==> src/rtl/bram_prog_loader.sv <==
// bram_prog_loader: streams words into instruction BRAM, reads them back and
// compares the read sum against the write sum while holding the core in reset.
module bram_prog_loader #(
  parameter int ADDR_WIDTH = 10,
  parameter int DATA_WIDTH = 32,
  parameter int MAX_WORDS  = 1024
) (
  input  logic                  clk,
  input  logic                  rst,
  input  logic                  start,
  input  logic [ADDR_WIDTH:0]   word_count,
  input  logic [DATA_WIDTH-1:0] s_dat,
  input  logic                  s_valid,
  output logic                  s_ready,
  output logic [ADDR_WIDTH-1:0] w_addr,
  output logic [DATA_WIDTH-1:0] w_dat,
  output logic                  w_enb,
  output logic [ADDR_WIDTH-1:0] r_addr,
  output logic                  r_enb,
  input  logic [DATA_WIDTH-1:0] r_dat,
  output logic                  busy,
  output logic                  core_hold,
  output logic                  done,
  output logic                  verify_err
);
  localparam int CW = ADDR_WIDTH + 1;
  localparam logic [CW-1:0] MAXW = CW'(MAX_WORDS);

  typedef enum logic [1:0] {IDLE, LOAD, VERIFY, FINISH} state_t;

  state_t                r_state, w_state;
  logic [CW-1:0]         r_n, w_n, r_wcnt, w_wcnt, r_rcnt, w_rcnt, r_ccnt, w_ccnt;
  logic [DATA_WIDTH-1:0] r_wsum, w_wsum, r_rsum, w_rsum, r_w_dat, w_w_dat;
  logic [ADDR_WIDTH-1:0] r_w_addr, w_w_addr, r_r_addr, w_r_addr;
  logic                  r_ovf, w_ovf, r_s_ready, w_s_ready, r_w_enb, w_w_enb;
  logic                  r_r_enb, w_r_enb, r_rd_v, w_rd_v, r_busy, w_busy;
  logic                  r_done, w_done, r_err, w_err;
  logic                  w_hs;

  assign w_hs       = s_valid & r_s_ready;
  assign s_ready    = r_s_ready;
  assign w_addr     = r_w_addr;
  assign w_dat      = r_w_dat;
  assign w_enb      = r_w_enb;
  assign r_addr     = r_r_addr;
  assign r_enb      = r_r_enb;
  assign busy       = r_busy;
  assign core_hold  = r_busy;
  assign done       = r_done;
  assign verify_err = r_err;

  always_comb begin
    w_state   = r_state;
    w_n       = r_n;
    w_wcnt    = r_wcnt;
    w_rcnt    = r_rcnt;
    w_ccnt    = r_ccnt;
    w_wsum    = r_wsum;
    w_rsum    = r_rsum;
    w_ovf     = r_ovf;
    w_s_ready = r_s_ready;
    w_w_addr  = r_w_addr;
    w_w_dat   = r_w_dat;
    w_w_enb   = 1'b0;
    w_r_addr  = r_r_addr;
    w_r_enb   = 1'b0;
    w_rd_v    = r_r_enb;
    w_busy    = r_busy;
    w_done    = 1'b0;
    w_err     = r_err;
    case (r_state)
      IDLE: if (start) begin
        w_n       = word_count;
        w_wcnt    = '0;
        w_rcnt    = '0;
        w_ccnt    = '0;
        w_wsum    = '0;
        w_rsum    = '0;
        w_err     = 1'b0;
        w_ovf     = word_count > MAXW;
        w_state   = (word_count == '0 || w_ovf) ? FINISH : LOAD;
        w_s_ready = w_state == LOAD;
        w_busy    = w_state == LOAD;
      end
      LOAD: begin
        if (w_hs) begin
          w_w_enb  = 1'b1;
          w_w_addr = r_wcnt[ADDR_WIDTH-1:0];
          w_w_dat  = s_dat;
          w_wsum   = r_wsum + s_dat;
          w_wcnt   = r_wcnt + CW'(1);
        end
        w_s_ready = w_wcnt < r_n;
        // the last write is on the port this cycle, so the first read can follow it
        if (r_w_enb && r_wcnt == r_n) begin
          w_state  = VERIFY;
          w_r_enb  = 1'b1;
          w_r_addr = '0;
          w_rcnt   = CW'(1);
        end
      end
      VERIFY: begin
        if (r_rcnt < r_n) begin
          w_r_enb  = 1'b1;
          w_r_addr = r_rcnt[ADDR_WIDTH-1:0];
          w_rcnt   = r_rcnt + CW'(1);
        end
        if (r_rd_v) begin
          w_rsum  = r_rsum + r_dat;
          w_ccnt  = r_ccnt + CW'(1);
          w_state = (r_ccnt == r_n - CW'(1)) ? FINISH : VERIFY;
        end
      end
      FINISH: begin
        w_state = IDLE;
        w_done  = 1'b1;
        w_busy  = 1'b0;
        w_err   = r_ovf | (r_rsum != r_wsum);
      end
      default: w_state = IDLE;
    endcase
  end

  always_ff @(posedge clk or negedge rst) begin
    if (!rst) begin
      r_state   <= IDLE;
      r_n       <= '0;
      r_wcnt    <= '0;
      r_rcnt    <= '0;
      r_ccnt    <= '0;
      r_wsum    <= '0;
      r_rsum    <= '0;
      r_ovf     <= 1'b0;
      r_s_ready <= 1'b0;
      r_w_addr  <= '0;
      r_w_dat   <= '0;
      r_w_enb   <= 1'b0;
      r_r_addr  <= '0;
      r_r_enb   <= 1'b0;
      r_rd_v    <= 1'b0;
      r_busy    <= 1'b0;
      r_done    <= 1'b0;
      r_err     <= 1'b0;
    end else begin
      r_state   <= w_state;
      r_n       <= w_n;
      r_wcnt    <= w_wcnt;
      r_rcnt    <= w_rcnt;
      r_ccnt    <= w_ccnt;
      r_wsum    <= w_wsum;
      r_rsum    <= w_rsum;
      r_ovf     <= w_ovf;
      r_s_ready <= w_s_ready;
      r_w_addr  <= w_w_addr;
      r_w_dat   <= w_w_dat;
      r_w_enb   <= w_w_enb;
      r_r_addr  <= w_r_addr;
      r_r_enb   <= w_r_enb;
      r_rd_v    <= w_rd_v;
      r_busy    <= w_busy;
      r_done    <= w_done;
      r_err     <= w_err;
    end
  end
endmodule

==> config.mk <==
export PLATFORM = asap7
export DESIGN_NAME = bram_prog_loader
export DESIGN_NICKNAME = d
export VERILOG_FILES = /design/src/rtl/bram_prog_loader.sv
export SDC_FILE = /design/constraint.sdc
export NUM_CORES = 1
export LEC_CHECK = 0
export CORE_MARGIN = 1
export CORE_UTILIZATION = 65
export CORNER = TC
export DETAILED_ROUTE_END_ITERATION = 10
export DONT_BUFFER_PORTS = 1
export PLACE_DENSITY = 0.9
export SYNTH_ARGS = -nofsm -noshare
export SYNTH_HDL_FRONTEND = slang
export SYNTH_SLANG_ARGS = --single-unit
export TNS_END_PERCENT = 20
==> constraint.sdc <==
# times in ps, capacitances in fF
create_clock -name clk -period 600 [get_ports clk]
set_clock_uncertainty 10 [all_clocks]
set_input_delay 90 -clock clk [delete_from_list [all_inputs] [get_ports clk]]
set_output_delay 90 -clock clk [all_outputs]
set_load 1 [all_outputs]
* Word-level counts from Yosys, hierarchy flattened *
Index checks and enable logic that the tools add are counted.

word-level totals
  flip-flop bits (word level) = 170
  bits in latches = 0
  RAM bits = 0
  bits in read-only memories = 0
  input bits = 79
  output and inout port bits = 59
  memories = 0

cells by class
  add/subtract/negate cells = 6
  $mul = 0
  divide/modulo/power cells = 0
  order comparisons = 3
  equality and inequality tests = 12
  shifts and indexed selects = 0
  muxes and demuxes = 34
  bitwise gates (word level) = 2
  reductions and logical operators = 18

operators by type and width
  operator                                                               count
  32-bit case mux with 2 select lines                                    2
  32-bit 2-to-1 mux                                                      3
  11-bit 2-to-1 mux                                                      6
  32-bit adder                                                           2
  11-bit case mux with 2 select lines                                    2
  11-bit by 1-bit adder with 11-bit output, second input constant        3
  11-bit case mux with 3 select lines                                    1
  32-bit != test                                                         1
  11-bit equality test                                                   2
  11-bit less-than comparator                                            2
  10-bit 2-to-1 mux                                                      2
  10-bit case mux with 2 select lines                                    1
  3-bit AND reduction                                                    4
  11-bit > comparator, second input constant                             1
  11-bit logical NOT                                                     1
  11-bit by 1-bit subtractor with 11-bit output, second input constant   1
  2-bit != test, second input constant                                   5
  1-bit 2-to-1 mux                                                       8
  2-bit 2-to-1 mux                                                       4
  1-bit case mux with 2 select lines                                     4
  2-bit case mux with 4 select lines                                     1
  2-bit AND reduction                                                    4
  2-bit nonzero test                                                     4
  2-bit by 1-bit equality test with 1-bit output, second input constant  2
  8 further kinds                                                        9

* Depth between registers and ports, before layout *
Gate-level depths: netlist of run 1.

  depth in word-level cells = 6
  depth in mapped cells = 13
  mapped depth without buffers = 13

* Worst setup path before layout of run 1 *
Ideal clock, no wire load.

  kind = input port to flip-flop
  from = in r_dat[0]
  to = reg r_rsum[26]
  library setup time = 25.7 ps
  data arrival time = 402.3 ps
  required time = 564.3 ps
  path slack = 162.0 ps
  stages = 12
  path buffers = 0
  path through = AND2x2 > FAx1 > INVx1 > MAJx2 > AO221x1 > AND3x1 > AO211x2 > AO211x2 > AND2x2 > XNOR2x2 > OA211x2 > AOI21x1

between the ends
  cells in the longest elaborated chain, start to end = 3

ends and longest elaborated chain
  element                              RTL line  source
  start: declaration                   20        input logic [DATA_WIDTH-1:0] r_dat,
  32-bit adder                         109       w_rsum = r_rsum + r_dat;
  32-bit 2-to-1 mux                    108       if (r_rd_v) begin
  32-bit case mux with 2 select lines  71        case (r_state)
  end signal: assignment               151       r_rsum <= w_rsum;
  end: declaration                     33        logic [DATA_WIDTH-1:0] r_wsum, w_wsum, r_rsum, w_rsum, r_w_dat, w_w_dat;

Every way passes these cells. The select of a mux whose other input is x is not followed.
A chain may end at the register's enable or synchronous reset.

* Final worst setup path of run 1 *
  from = reg r_state[0]
  to = reg r_ccnt[10]

between the ends
  cells in the longest elaborated chain, start to end = 3

ends and longest elaborated chain
  element                                                                      RTL line  source
  start: declaration                                                           31        state_t r_state, w_state;
  start signal: assignment                                                     145       r_state <= w_state;
  2-bit equality test / 2-bit logical NOT (equally long branches)              71
  2-bit != test (no source line) / 2-bit nonzero test (equally long branches)  --
  3-bit AND reduction (no source line)                                         --
  end signal: assignment                                                       149       r_ccnt <= w_ccnt;
  end: declaration                                                             32        logic [CW-1:0] r_n, w_n, r_wcnt, w_wcnt, r_rcnt, w_rcnt, r_ccnt, w_ccnt;

Parallel ways exist; a longest one is shown, timed or not.

==> results of run 1 <==
==> area by class of cell <==
cell class                 count  area share [%]
clock inverter                11           0.570
timing repair buffer          28            1.43
tap                          130            1.72
sequential                   170            29.3
inverter                     200            4.00
multi-input combinational   1137            57.8
clock buffer                  20            1.80
tie                          170            3.38
==> power by group through the flow <==
| stage | Sequential, µW | Clock, µW | Combinational, µW |
|---|---|---|---|
| floorplan | 558 | 0 | 1260 |
| global placement | 621 | 0 | 1300 |
| detailed placement | 624 | 0 | 1330 |
| CTS | 618 | 283 | 1340 |
| global route | 629 | 293 | 1410 |
| finish | 623 | 283 | 1350 |
==> worst max-delay path, stage by stage, from the launching register on <==
cell and delay [ps]:
DFFASRHQNx1 96, INVx2 38, NAND2x1 54, NAND2x1 16
BUFx3 31, AND2x2 45, OR5x1 58, OR4x1 52
NOR2x1 17, XNOR2x2 25, AND2x2 20
==> how the worst max path moves through the flow <==
stage	startpoint	end	slack, ps	cells after the start
after floorplan	r_dat[0]	r_rsum[26]	162	12
after global placement	r_state[0]	r_ccnt[10]	135	10
after detailed placement	r_state[0]	r_ccnt[10]	125	10
after CTS	r_state[0]	r_ccnt[10]	118	10
after global routing	r_state[0]	r_ccnt[10]	105	10
final	r_state[0]	r_ccnt[10]	114	10
==> repair_timing <==
item	4_1_cts	5_1_grt
hold buffers	13	2
hold endpoints to repair	182	20
setup buffers	0	0
==> through the flow <==
step	instance area, µm²	hold WS (ps)	cells
floorplan	213	41.5	1750
global placement	213	46.4	1818
detailed placement	213	45.8	1818
CTS	219	1.47	1862
global route	220	0.203	1866
finish	220	4.84	1866
==> synthesized netlist by cell type, types with 11 or more instances <==
library cell,count
NAND2x1,69
OAI21x1,63
XOR2x2,53
BUFx2,66
OR3x1,32
AND4x1,11
OR2x2,29
AO221x1,17
AND2x2,108
OR4x1,17
MAJx2,40
NOR2x1,33
DFFASRHQNx1,170
AO21x1,185
OA211x2,38
AO32x1,14
AO22x1,32
INVx1,198
AND3x1,128
OA21x2,56
XNOR2x2,106
AOI21x1,33
==> kinds of logic (layout without fill, tap and decap cells) <==
family,count (synthesis),after routing
xor+xnor,159,159
simple gates,452,452
fa+ha+maj,42,42
flops,170,170
other cells,1,170
buf+inv,273,259
compound gates,484,484
==> layer usage <==
metal,up-vias,global-route usage (%)
M1,5573,-
M2,8484,33.9
M3,1449,27.6
M4,157,4.03
M5,4,3.30
M6,0,0
M7,-,0
==> state kept, by name (all words and copies together), names as in the netlist, 2 cells and up <==
signal and cells:
r_rsum 32, r_state 2, w_addr 10, r_addr 10, r_ccnt 11, r_n 11, w_dat 32, r_wsum 32
r_rcnt 11, r_wcnt 11
==> flow_metrics.tcl, run 1 <==
set metrics [dict create \
    max_freq_mhz 2060 \
    worstPathRequired_ps 658 \
    arrival_ps 543 \
    drc_errors 0 \
    yosys.area_share.simple_pct 19.9 \
    start_util_pct 66.1 \
    synthAdderAreaFrac_pct 2.75 \
    relSlewSlack_pct 33.4 \
    cts.htree.levels 4 \
    ff_latch_area_um2 64.4 \
    cts_buffers 17 \
    grt_max_degree 171 \
    io_buffers 0 \
    drtAntennaViolNets 0 \
    clkTransAtPathRegs_ps 18 \
    synthCells 1581 \
    synth.area.top_cells "DFFASRHQNx1 (31%), XNOR2x2 (8.3%), AO21x1 (7.9%)" \
    gp_congestion 0.607 \
    drv_cap 0 \
    p_per_area_nw_per_um2 10300 \
    tightestPinTransition_ps 213 \
    m2Wirelength_mm 1.53 \
    vias 15667 \
    hold_class "in -> async" \
    synthArstFlopShare_pct 100 \
    synth_comb_area_leader "compound AO/OA/AOI/OAI gates" \
    yosys_warnings 1 \
    multiInputGateArea_um2 127 \
    syn2layout_area_growth_pct 6.80 \
    ys_types 46 \
    fin_ws_ps 114 \
    ys_ff_latch 170 \
    rsz0062_at_grt "no" \
    rr_startpoint "r_state[0]" \
    utilization_pct 70.5 \
    synth_xor_area_share_pct 12.4 \
    fillers 1483 \
    setup_viol 0 \
    path_max_fanout 15 \
    first_global_vias 13662 \
    pwr-share-comb_pct 59.9 \
    final_common_cell "INVx1" \
    setup_tns_ps 0 \
    wirelength_mm 4.56 \
    synth_compound_area_share_pct 26.7 \
    dpl.hpwl_mm 3.49 \
    leakagePower_uw 0.163 \
    r2r_slack_ps 114 \
    status "complete, no violations" \
    p_sw_share_pct 43.0 \
    grt_pass1_wl_mm 7.03 \
    die_w_um 19.8 \
    internal_power_uw 1290 \
    rr_worst_depth 10 \
    path_class "reg -> reg" \
    m3RoutedLength_mm 2.17 \
    pwr-share-seq_pct 27.6 \
    diodes 0 \
    syn_area_per_cell_um2 0.130 \
    dr_wl_m4_um 692 \
    p_switching_uw 973 \
    fp-row-count 65 \
    yosysSeqAreaShare_pct 31.3 \
    synth_area_um2 206 \
    core_area_um2 312 \
    nets 1805 \
    finalPower_uw 2260 \
    grt.total_usage_pct 14.0 \
    drt_iter0_drc 478 \
    dieArea_um2 392 \
    reg2reg_to "r_ccnt[10]" \
    cts_tree "done" \
    final_max_slew_viol_count 0 \
    peakVddDrop_mv 3.56 \
    first_pass_iters 4 \
    drive_above_1_share_pct 30.5 \
    grt_overflow_total 0 \
    final_cell_mix "INVx1 (197), AO21x1 (185), DFFASRHQNx1 (170), TIEHIx1 (170), AND3x1 (128)" \
    viasPerCell 8.40 \
    cts-root-buf "BUFx4" \
    power_frac_clock_pct 12.5 \
    crit_path_end_kind "register" \
    hold_viol_final 0 \
    synth_top_area_share_pct 31.3 \
    cts_buffer_depth 2 \
    die_h_um 19.8 \
    ys.flop_type "DFFASRHQNx1" \
    yosys.area.top_type "DFFASRHQNx1" \
    worstSetupStartpointType "register" \
    clock_latency_ps 89 \
    clock-sinks 170 \
    period_minus_slack_ps 486 \
    fin_crit_sh_pct 81.0 \
    ioPinCount 138 \
    post_drt_wl_per_cell_um 2.44 \
    place_ws_ps 125 \
]
Note: power is estimated with default switching activity, not from simulation.
==> run 2: changes to the inputs <==
==> constraint.sdc (replaced) <==
# times in ps, capacitances in fF
create_clock -name clk -period 490 [get_ports clk]
set_clock_uncertainty 10 [all_clocks]
set_input_delay 73.5 -clock clk [delete_from_list [all_inputs] [get_ports clk]]
set_output_delay 73.5 -clock clk [all_outputs]
set_load 1 [all_outputs]
==> flow_metrics.tcl, run 2 (synthesis gave the netlist of run 1 again) <==
set metrics [dict create \
    tightestPinTransition_ps 193 \
    clkTransAtPathRegs_ps 19 \
    final_max_slew_viol_count 0 \
    finalPower_uw 2850 \
    die_h_um 19.8 \
    fin_cells 1932 \
    clock_latency_ps 90 \
    fin_crit_sh_pct 95.2 \
    top_layer_used "M6" \
    fp-row-count 65 \
    peakVddDrop_mv 4.11 \
    cts.htree.levels 4 \
    start_util_pct 66.1 \
    postPlaceCellArea_um2 214 \
    grt.total_usage_pct 14.5 \
    vias 16166 \
    rr_worst_depth 13 \
    post_drt_wl_per_cell_um 2.48 \
    m3RoutedLength_mm 2.27 \
    drtAntennaViolNets 0 \
    clock-sinks 170 \
    core_area_um2 312 \
    cts_buffers 17 \
    dpl.hpwl_mm 3.51 \
    ioPinCount 138 \
    rr_startpoint "r_wsum[0]" \
    max_freq_mhz 2140 \
    p_per_area_nw_per_um2 12600 \
    final_cell_mix "INVx1 (197), AO21x1 (185), DFFASRHQNx1 (170), TIEHIx1 (170), AND3x1 (128)" \
    first_pass_iters 4 \
    first_global_vias 14118 \
    crit_path_end_kind "register" \
    arrival_ps 523 \
    cts_buffer_depth 2 \
    gp_congestion 0.605 \
    dieArea_um2 392 \
    drive_above_1_share_pct 33.1 \
    path_class "reg -> reg" \
    final_common_cell "INVx1" \
    syn2layout_area_growth_pct 10.1 \
    cts-root-buf "BUFx4" \
    period_minus_slack_ps 466 \
    m2Wirelength_mm 1.52 \
    drc_errors 0 \
    rsz0062_at_grt "no" \
    holdWs_ps 3.71 \
    reg2reg_to "r_wsum[26]" \
    worstSetupStartpointType "register" \
    dpl.cell_count 1835 \
    drv_cap 0 \
    grt_pass1_wl_mm 7.29 \
    fin_area_um2 227 \
    worstSetupEndpoint "r_wsum[26]" \
    die_w_um 19.8 \
    setup_viol 0 \
    wirelength_mm 4.80 \
    worstPathRequired_ps 547 \
    setup_tns_ps 0 \
    io_buffers 0 \
    grt_overflow_total 0 \
    path_max_fanout 3 \
    cts_hold_repair.buffers 60 \
    relSlewSlack_pct 39.8 \
    grt_max_degree 171 \
    r2r_slack_ps 24 \
    viasPerCell 8.37 \
    crit_path_start "r_wsum[0]" \
    cts_setup_buffers 0 \
    hold_class "in -> reg" \
    hold_viol_final 0 \
    dr_wl_m4_um 824 \
    cts_tree "done" \
    hold_start "s_dat[19]" \
    status "complete, no violations" \
    nets 1870 \
    drt_iter0_drc 530 \
    diodes 0 \
    fillers 1372 \
    leakagePower_uw 0.169 \
]
==> run 2: final cells by class <==
class                   count  area (µm²)  share of cell area [%]
clock buffers              18        3.54                    1.56
clock inverters            14        3.54                    1.56
inverters                 200        8.81                    3.88
multi-input cells        1137         127                    56.1
flip-flops and latches    170        64.4                    28.4
well taps                 130        3.79                    1.67
tie cells                 170        7.44                    3.28
repair buffers             93        8.08                    3.56
==> run 2: critical path, stage by stage (launching register included) <==
cell	delay [ps]
DFFASRHQNx1	70
INVx1	22
AND2x2	25
FAx1	24
INVx1	20
MAJx2	31
AO221x1	28
AND3x1	31
AO211x2	36
AO21x1	25
AO21x1	32
XNOR2x2	42
OA211x2	33
AOI21x1	14
==> run 2: metal layers <==
| layer | track usage [%] | up-vias |
|---|---|---|
| M2 | 34.9 | 8672 |
| M1 | - | 5704 |
| M3 | 28.5 | 1625 |
| M4 | 4.40 | 159 |
| M5 | 3.56 | 6 |
| M7 | 0 | - |
| M6 | 0 | 0 |
==> run 2: worst min path at each step <==
stage	endpoint	depth (start not counted)
floorplan	r_rd_v	1
CTS	r_rsum[10]	1
global route	r_wsum[0]	3
detailed placement	r_rd_v	1
finish	r_wsum[19]	3
global placement	r_rd_v	1
==> run 2: per-stage QoR <==
step | setup WS, ps | util [%]
5_1_grt | 14.0 | 72.7
4_1_cts | 30.4 | 72.4
2_1_floorplan | 55.9 | -
6_report | 23.7 | 72.7
3_5_place_dp | 26.9 | 68.7
3_3_place_gp | 36.8 | 68.7
==> run 2: where the power goes <==
group	leakage, µW	switching [µW]	total (µW)	internal [µW]
Clock	0.00760	192	365	173
Combinational	0.135	879	1750	876
Sequential	0.0264	172	728	557
==> run 3: changes to the inputs <==
--- a/config.mk
+++ b/config.mk
@@ -10,6 +10,7 @@
 export CORNER = TC
 export DETAILED_ROUTE_END_ITERATION = 10
 export DONT_BUFFER_PORTS = 1
+export GPL_TIMING_DRIVEN = 0
 export PLACE_DENSITY = 0.9
 export SYNTH_ARGS = -nofsm -noshare
 export SYNTH_HDL_FRONTEND = slang
==> constraint.sdc (replaced) <==
# times in ps, capacitances in fF
create_clock -name clk -period 580 [get_ports clk]
set_clock_uncertainty 10 [all_clocks]
set_input_delay 87 -clock clk [delete_from_list [all_inputs] [get_ports clk]]
set_output_delay 87 -clock clk [all_outputs]
set_load 1 [all_outputs]
==> flow_metrics.tcl, run 3 (synthesis gave the netlist of run 1 again) <==
set metrics [dict create \
    status "complete, no violations" \
    drc_errors 0 \
    hold_start "s_dat[12]" \
    first_pass_iters 6 \
    setup_tns_ps 0 \
    nets 1894 \
    core_area_um2 312 \
    cts-root-buf "BUFx4" \
    hold_class "in -> reg" \
    grt_util_m3_pct 29.4 \
    path_class "reg -> reg" \
    min_to "w_dat[12]" \
    drv_cap 0 \
    reg2reg_to "r_wsum[26]" \
    clock-sinks 170 \
    peakVddDrop_mv 3.58 \
    use_m2_pct 33.6 \
    rr_worst_depth 12 \
    path_max_fanout 4 \
    cts_buffer_depth 2 \
    leakagePower_uw 0.170 \
    post_drt_wl_per_cell_um 2.45 \
    wirelength_mm 4.78 \
    crit_path_end_kind "register" \
    vias 15968 \
    grt_util_m4_pct 4.53 \
    critPathMaxStageDelay_ps 72 \
    grt_pass1_wl_mm 7.27 \
    rsz0062_at_grt "no" \
    fin_cells 1956 \
    start_util_pct 66.1 \
    max_freq_mhz 2080 \
    arrival_ps 539 \
    cts.htree.levels 4 \
    fp-row-count 65 \
    p_per_area_nw_per_um2 10500 \
    hold_viol_final 0 \
    clkTransAtPathRegs_ps 19 \
    drive_above_1_share_pct 33.9 \
    io_buffers 0 \
    period_minus_slack_ps 481 \
    fin_crit_sh_pct 82.9 \
    die_h_um 19.8 \
    crit_slowest_cell "DFFASRHQNx1" \
    cts_setup_buffers 0 \
    grt.total_usage_pct 14.6 \
    drt_iter0_drc 459 \
    gp_congestion 0.606 \
    viasPerCell 8.16 \
    relSlewSlack_pct 47.8 \
    dpl.cell_count 1880 \
    setup_viol 0 \
    cts_buffers 17 \
    hold_path_depth 2 \
    grt_overflow_total 0 \
    clock_latency_ps 90 \
    die_w_um 19.8 \
    r2r_slack_ps 99 \
    finalPower_uw 2390 \
    fin_ws_ps 99.2 \
    drtAntennaViolNets 0 \
    worstPathRequired_ps 638 \
    ioPinCount 138 \
    tightestPinTransition_ps 167 \
    path_cells "INVx1, FAx1, INVx1, MAJx2, AO221x1, AND3x1, AO211x2, AO21x1, AO21x1, XNOR2x2, OA211x2, AOI21x1" \
    rr_startpoint "r_wsum[1]" \
    dieArea_um2 392 \
    cts_tree "done" \
    worstSetupStartpointType "register" \
    diodes 0 \
    cts_hold_repair.buffers 31 \
    grt_max_degree 171 \
    grt.busiest_layer "M2" \
    dpl.hpwl_mm 3.66 \
    final_common_cell "INVx1" \
    place_ws_ps 108 \
    syn2layout_area_growth_pct 10.3 \
    final_cell_mix "INVx1 (198), AO21x1 (185), DFFASRHQNx1 (170), TIEHIx1 (170), AND3x1 (128)" \
    first_global_vias 14261 \
    final_max_slew_viol_count 0 \
]
==> run 3: cell count changes in the layout (fill, tap and decap cells not counted) <==
| cell | delta |
|---|---|
| CKINVDCx6p67 | -2 |
| CKINVDCx10 | -2 |
| BUFx3 | -22 |
| BUFx8 | -1 |
| BUFx2 | +47 |
| INVx4 | +3 |
| CKINVDCx5p33 | +1 |
| INVx2 | -1 |
| INVx1 | +1 |
| CKINVDCx8 | -1 |
| INVx6 | -2 |
| BUFx6f | +1 |
| INVx5 | +2 |
==> run 3: worst max path at each step <==
stage | startpoint | end | slack [ps] | cells after the start
floorplan | r_dat[0] | r_rsum[26] | 145 | 12
global placement | r_wsum[1] | r_wsum[26] | 114 | 12
detailed placement | r_wsum[1] | r_wsum[26] | 108 | 12
CTS | r_wsum[0] | r_wsum[26] | 107 | 13
global route | r_wsum[0] | r_wsum[26] | 90 | 13
finish | r_wsum[1] | r_wsum[26] | 99 | 12
==> run 3: area by class of cell <==
cell class / instances / area (µm²)
multi-input cells: 1137 / 127
fillers: 1485 / 84.7
flip-flops and latches: 170 / 64.4
inverters: 200 / 8.79
tie cells: 170 / 7.44
plain buffers: 73 / 5.54
repair buffers: 44 / 4.04
well taps: 130 / 3.79
clock buffers: 19 / 3.51
clock inverters: 13 / 2.38
==> run 3: power by group <==
| part | internal, µW | switching (µW) | leakage (µW) |
|---|---|---|---|
| Sequential | 471 | 133 | 0.0264 |
| Combinational | 739 | 757 | 0.137 |
| Clock | 138 | 149 | 0.00681 |
==> run 3: per-layer routing <==
metal  wire length, µm  part of all wire [%]  vias to the layer above
M1                   -                     -                     5752
M2                1500                    31                     8582
M3                2320                    49                     1484
M4                 788                    16                      150
M5                 168                   3.5                        0
M6                   0                     0                        0
M7                   0                     0                        -
==> run 3: stage by stage <==
step	cell area (µm²)	util, %	hold slack (ps)
2_1_floorplan	213	-	41.5
3_3_place_gp	217	69.6	43.9
4_1_cts	225	72.3	0.356
3_5_place_dp	217	69.6	45.0
5_1_grt	227	72.8	0.921
6_report	227	72.8	5.09
==> run 3: critical path, delay by kind of cell (launching register included) <==
kind	cells	cell delay (ps)
XOR/XNOR	1	42
flip-flops	1	72
AO/OA/AOI/OAI	6	176
adder cells (fa/ha/maj)	2	68
AND/OR/NAND/NOR	1	31
buffers and inverters	2	55
